===== config.mk =====
export PLATFORM = ihp-sg13g2
export DESIGN_NAME = reg_file
export DESIGN_NICKNAME = d
export VERILOG_FILES = /design/src/rtl/reg_file.sv
export SDC_FILE = /design/constraint.sdc
export NUM_CORES = 2
export LEC_CHECK = 0
export BUFFER_PORTS_ARGS = -buffer_cell sg13g2_buf_2
export CORE_ASPECT_RATIO = 0.5
export CORE_MARGIN = 20
export CORE_UTILIZATION = 30
export DETAILED_ROUTE_END_ITERATION = 12
export PLACE_DENSITY = 0.52
export SKIP_CTS_REPAIR_TIMING = 1
export SLEW_MARGIN = 20
export SYNTH_ARGS = -nofsm -noshare
export SYNTH_HDL_FRONTEND = slang
export SYNTH_SLANG_ARGS = --single-unit
export TNS_END_PERCENT = 5

===== constraint.sdc =====
create_clock -name CLK -period 1.6 [get_ports CLK]
set_input_delay 0.08 -clock CLK [delete_from_list [all_inputs] [get_ports CLK]]
set_output_delay 0.08 -clock CLK [all_outputs]
set_load 0.05 [all_outputs]

===== src/rtl/reg_file.sv =====
// Purpose: RV32I architectural register file, 32 x DATA_WIDTH, x0 reads zero, write-to-read bypass.
// Latency: reads are combinational (0 cycles); writes commit on the next CLK rising edge.
// Backpressure: none; every write request is accepted in its cycle (x0 writes are dropped).
module reg_file #(
  parameter int DATA_WIDTH = 32,
  parameter int ADDR_WIDTH = 5,
  parameter int CNT_WIDTH  = 32
) (
  input  logic                  CLK,
  input  logic                  RSTN,
  input  logic                  REG_WRITE_EN,
  input  logic [ADDR_WIDTH-1:0] WRITE_ADDR,
  input  logic [DATA_WIDTH-1:0] WRITE_DATA,
  input  logic [ADDR_WIDTH-1:0] READ_ADDR1,
  input  logic [ADDR_WIDTH-1:0] READ_ADDR2,
  output logic [DATA_WIDTH-1:0] REG_READ1,
  output logic [DATA_WIDTH-1:0] REG_READ2,
  input  logic [ADDR_WIDTH-1:0] DBG_ADDR,
  output logic [DATA_WIDTH-1:0] DBG_DATA,
  output logic [CNT_WIDTH-1:0]  WR_COUNT
);

  localparam int DEPTH = 2 ** ADDR_WIDTH;

  // Entry 0 has no storage; it is supplied as a constant in the read view.
  logic [DATA_WIDTH-1:0] regs_q [1:DEPTH-1];
  logic [DATA_WIDTH-1:0] rd_view [DEPTH];
  logic [CNT_WIDTH-1:0]  wr_count_q, wr_count_d;
  logic                  wr_commit;
  logic                  byp1, byp2;
  logic [DATA_WIDTH-1:0] rd1_stored, rd2_stored;

  assign wr_commit = REG_WRITE_EN && (WRITE_ADDR != '0);

  // Storage: async clear, each entry loads only when it is the committed destination.
  always_ff @(posedge CLK or negedge RSTN) begin
    if (!RSTN) begin
      for (int i = 1; i < DEPTH; i++) begin
        regs_q[i] <= '0;
      end
    end else begin
      for (int i = 1; i < DEPTH; i++) begin
        if (wr_commit && (WRITE_ADDR == ADDR_WIDTH'(i))) begin
          regs_q[i] <= WRITE_DATA;
        end
      end
    end
  end

  // Committed-write counter next state; wraps naturally at 2**CNT_WIDTH.
  always_comb begin
    wr_count_d = wr_count_q;
    if (wr_commit) begin
      wr_count_d = wr_count_q + CNT_WIDTH'(1);
    end
  end

  // Counter register.
  always_ff @(posedge CLK or negedge RSTN) begin
    if (!RSTN) begin
      wr_count_q <= '0;
    end else begin
      wr_count_q <= wr_count_d;
    end
  end

  // Fully decoded read view of committed state, index 0 tied to zero.
  always_comb begin
    rd_view[0] = '0;
    for (int i = 1; i < DEPTH; i++) begin
      rd_view[i] = regs_q[i];
    end
  end

  // Bypass selects are gated by reset and never fire for x0.
  assign byp1 = RSTN && REG_WRITE_EN && (READ_ADDR1 != '0) && (WRITE_ADDR == READ_ADDR1);
  assign byp2 = RSTN && REG_WRITE_EN && (READ_ADDR2 != '0) && (WRITE_ADDR == READ_ADDR2);

  assign rd1_stored = rd_view[READ_ADDR1];
  assign rd2_stored = rd_view[READ_ADDR2];

  // Bypass kept as the last mux so WRITE_DATA sees a single mux level to the ALU.
  assign REG_READ1 = byp1 ? WRITE_DATA : rd1_stored;
  assign REG_READ2 = byp2 ? WRITE_DATA : rd2_stored;

  // Debug port shows committed state only.
  assign DBG_DATA  = rd_view[DBG_ADDR];
  assign WR_COUNT  = wr_count_q;

endmodule


==> flow_metrics.env <==
export IMPL_period_needed_ns=1.85
export IMPL_synth_top_area_cell="dfrbpq_1"
export IMPL_htree_levels=5
export IMPL_synth_top_cell_area_share=0.431
export IMPL_critPathSlowestCell="a221oi_1"
export IMPL_wl_mm=373
export IMPL_slew_limit_headroom=0.834
export IMPL_finish_utilization=0.365
export IMPL_violations="setup timing"
export IMPL_clk_latency_ns=0.39
export IMPL_drv_fanout=0
export IMPL_seq_power_share=0.526
export IMPL_total_power_uw=85300
export IMPL_worst_clock_skew_ns=0.00417
export IMPL_synthCells=4734
export IMPL_first_global_vias=50200
export IMPL_overflow=0
export IMPL_holdWs_ns=0.102
export IMPL_critPathRequiredTime_ns=1.52
export IMPL_status="finished with violations"
export IMPL_cap_violations=0
export IMPL_worstPathArrival_ns=1.77
export IMPL_tightestPinTransition_ns=0.415
export IMPL_ys_types=34
export IMPL_switching_share=0.223
export IMPL_cts_sinks=1024
export IMPL_synth_area_um2=116000
export IMPL_die_area_um2=442000
export IMPL_wl_per_cell_um=63.3
export IMPL_dr_wl_metal3_mm=182
export IMPL_num_fill_cells=22800
export IMPL_slowest_delay_ns=0.31
export IMPL_wirelength_metal2_mm=177
export IMPL_synthesis_nets=4789
export IMPL_vdd_ir_drop_max_uv=10800
export IMPL_grt_use_total=0.104
export IMPL_fmax_ghz=0.540
export IMPL_rsz0062_at_grt="yes"
export IMPL_antenna_cells=0
export IMPL_dr_pass1_iters=5
export IMPL_die_h_um=480
export IMPL_period_share=1.16
export IMPL_setup_violations=59
export IMPL_syn_avg_cell_area_um2=24.6
export IMPL_cts_inserted_buffers=170
export IMPL_cp_end_kind="primary output"
export IMPL_ios=183
export IMPL_tap_cells=0
export IMPL_antenna_found_initial=1
export IMPL_metal4_length_mm=13.5
export IMPL_path_buf_inv=2
export IMPL_ant_nets=0
export IMPL_layout_common_cells="1284 x mux2_1, 841 x dfrbpq_1, 647 x mux4_1, 634 x buf_1, 370 x buf_2"
export IMPL_crit_fanout=3
export IMPL_synth_area_leaders="dfrbpq_1 43%, mux4_1 21%, mux2_1 20%"
export IMPL_hpwl_mm=288
export IMPL_routed_via_density=8.19
export IMPL_cts_clk_slew_worst_paths_ns=0.03
export IMPL_worstSetupPathType="flip-flop to primary output"
export IMPL_intPower_uw=66200
export IMPL_die_x_um=921
export IMPL_layout_setup_ws_ns=-0.251
export IMPL_critPathTopFamily="compound AO/OA/AOI/OAI gates"
export IMPL_power_per_cell_area_nw_per_um2=611
export IMPL_nets=5945
export IMPL_row_count=115
export IMPL_cts_root_buf="buf_16"
export IMPL_start_util=0.304
export IMPL_synth_main_ff_cell="dfrbpq_1"
export IMPL_gp_congestion=0.501
export IMPL_yosys_warnings=1
export IMPL_ys_seq_area_frac=0.431
export IMPL_ys_ff_latch=1024
export IMPL_p_sw_uw=19000
export IMPL_syn_to_final_growth_pct=20.0
export IMPL_setup_worst_path_start_class="flip-flop"
export IMPL_route_detailed_drc=0
export IMPL_worstPathCellList="mux4_1 > mux2_1 > a221oi_1 > nand2b_1 > a22oi_1 > buf_2 > buf_8"
export IMPL_hold_viol=0
export IMPL_clockPowerShare=0.289
export IMPL_min_path_type="input port to flip-flop"
export IMPL_leakage_uw=16.4
export IMPL_grt_start_max_net_pins=9
export IMPL_dr_total_vias=48300
export IMPL_comb_power_share=0.185
export IMPL_layout_drive_gt1_share=0.231
export IMPL_drv_slew=0
export IMPL_clk_path_buf_depth=4
export IMPL_coreArea_um2=383000
export IMPL_grt_pass1_wl_mm=507
export IMPL_cts_tree="done"
export IMPL_drt_iter0_drc=3462
export IMPL_final_common_cell="mux2_1"
export IMPL_portBuffers=182
cell families after synthesis:
family | Yosys count | share of synthesized area
DFF | 1024 | 0.431
muxes | 1950 | 0.415
AOI/OAI and AO/OA | 426 | 0.0414
buffers and inverters | 656 | 0.0577
and+or+nand+nor | 638 | 0.0498
xor gates and xnor gates | 40 | 0.00499
through the flow:
step	cell area (um^2)	cells	TNS, ns	setup slack (ns)
finish	140000	5894	-5.56	-0.251
floorplan	116000	4734	0	0.0553
detailed placement	130000	5655	-26.08	-0.477
global route	140000	5894	-17.35	-0.413
CTS	138000	5831	-18.51	-0.479
global placement	130000	5655	-20.90	-0.490
worst paths after layout:
| kind | from | endpoint | slack [ns] | depth (start not counted) |
|---|---|---|---|---|
| setup / recovery | rd_view[5] | REG_READ2[5] | -0.25 | 7 |
| hold / removal | WRITE_DATA[24] | rd_view[760] | 0.10 | 3 |
| setup reg to reg | WR_COUNT[3] | WR_COUNT[28] | 0.20 | 7 |
| hold reg to reg | WR_COUNT[31] | WR_COUNT[31] | 0.28 | 1 |
| max in group asynchronous | RSTN | rd_view[202] | 0.51 | 6 |
| min in group asynchronous | RSTN | rd_view[485] | 0.28 | 3 |
layer usage:
layer	up-vias	GRT usage	share of wire
Metal5	-	0.000332	0.0014
Metal1	22100	-	-
Metal2	24600	0.233	0.48
Metal3	1534	0.185	0.49
Metal4	39	0.00387	0.036
flip-flops by register name (all words and copies together), names as in the netlist:
| register | count |
|---|---|
| rd_view | 992 |
| WR_COUNT | 32 |
synthesized netlist by cell type, types with 40 or more instances:
master	instances
a221oi_1	112
mux2_1	1303
nand3_1	40
buf_2	195
buf_4	168
a21o_1	45
nor3_1	94
a22oi_1	104
mux4_1	647
nand2b_1	63
nor2_1	140
dfrbpq_1	1024
o21ai_1	133
buf_1	229
nand2_1	80
nor2b_1	65
power by group through the flow:
stage	registers, uW	logic, uW	clock network [uW]
6_report	44800	15800	24600
5_1_grt	45200	16600	25500
4_1_cts	44500	15200	24500
3_5_place_dp	44700	15100	0
3_3_place_gp	44400	15000	0
2_1_floorplan	43400	10300	0
worst reg2reg max path, delay by kind of cell, from the launching register on:
family / cells / stage delay, ns
flops: 1 / 0.22
simple gates: 4 / 0.66
buf+inv: 2 / 0.28
xor+xnor: 1 / 0.11
final cells by class:
type / instances / area [um^2] / area share
clock buffer: 174 / 7890 / 0.0565
clock inverter: 2 / 10.9 / 0.0000779
inverter: 37 / 212 / 0.00152
multi-input combinational: 3054 / 59800 / 0.428
sequential: 1024 / 50500 / 0.362
timing repair buffer: 1603 / 21300 / 0.152
No activity file was read; power rests on OpenSTA's default activity.
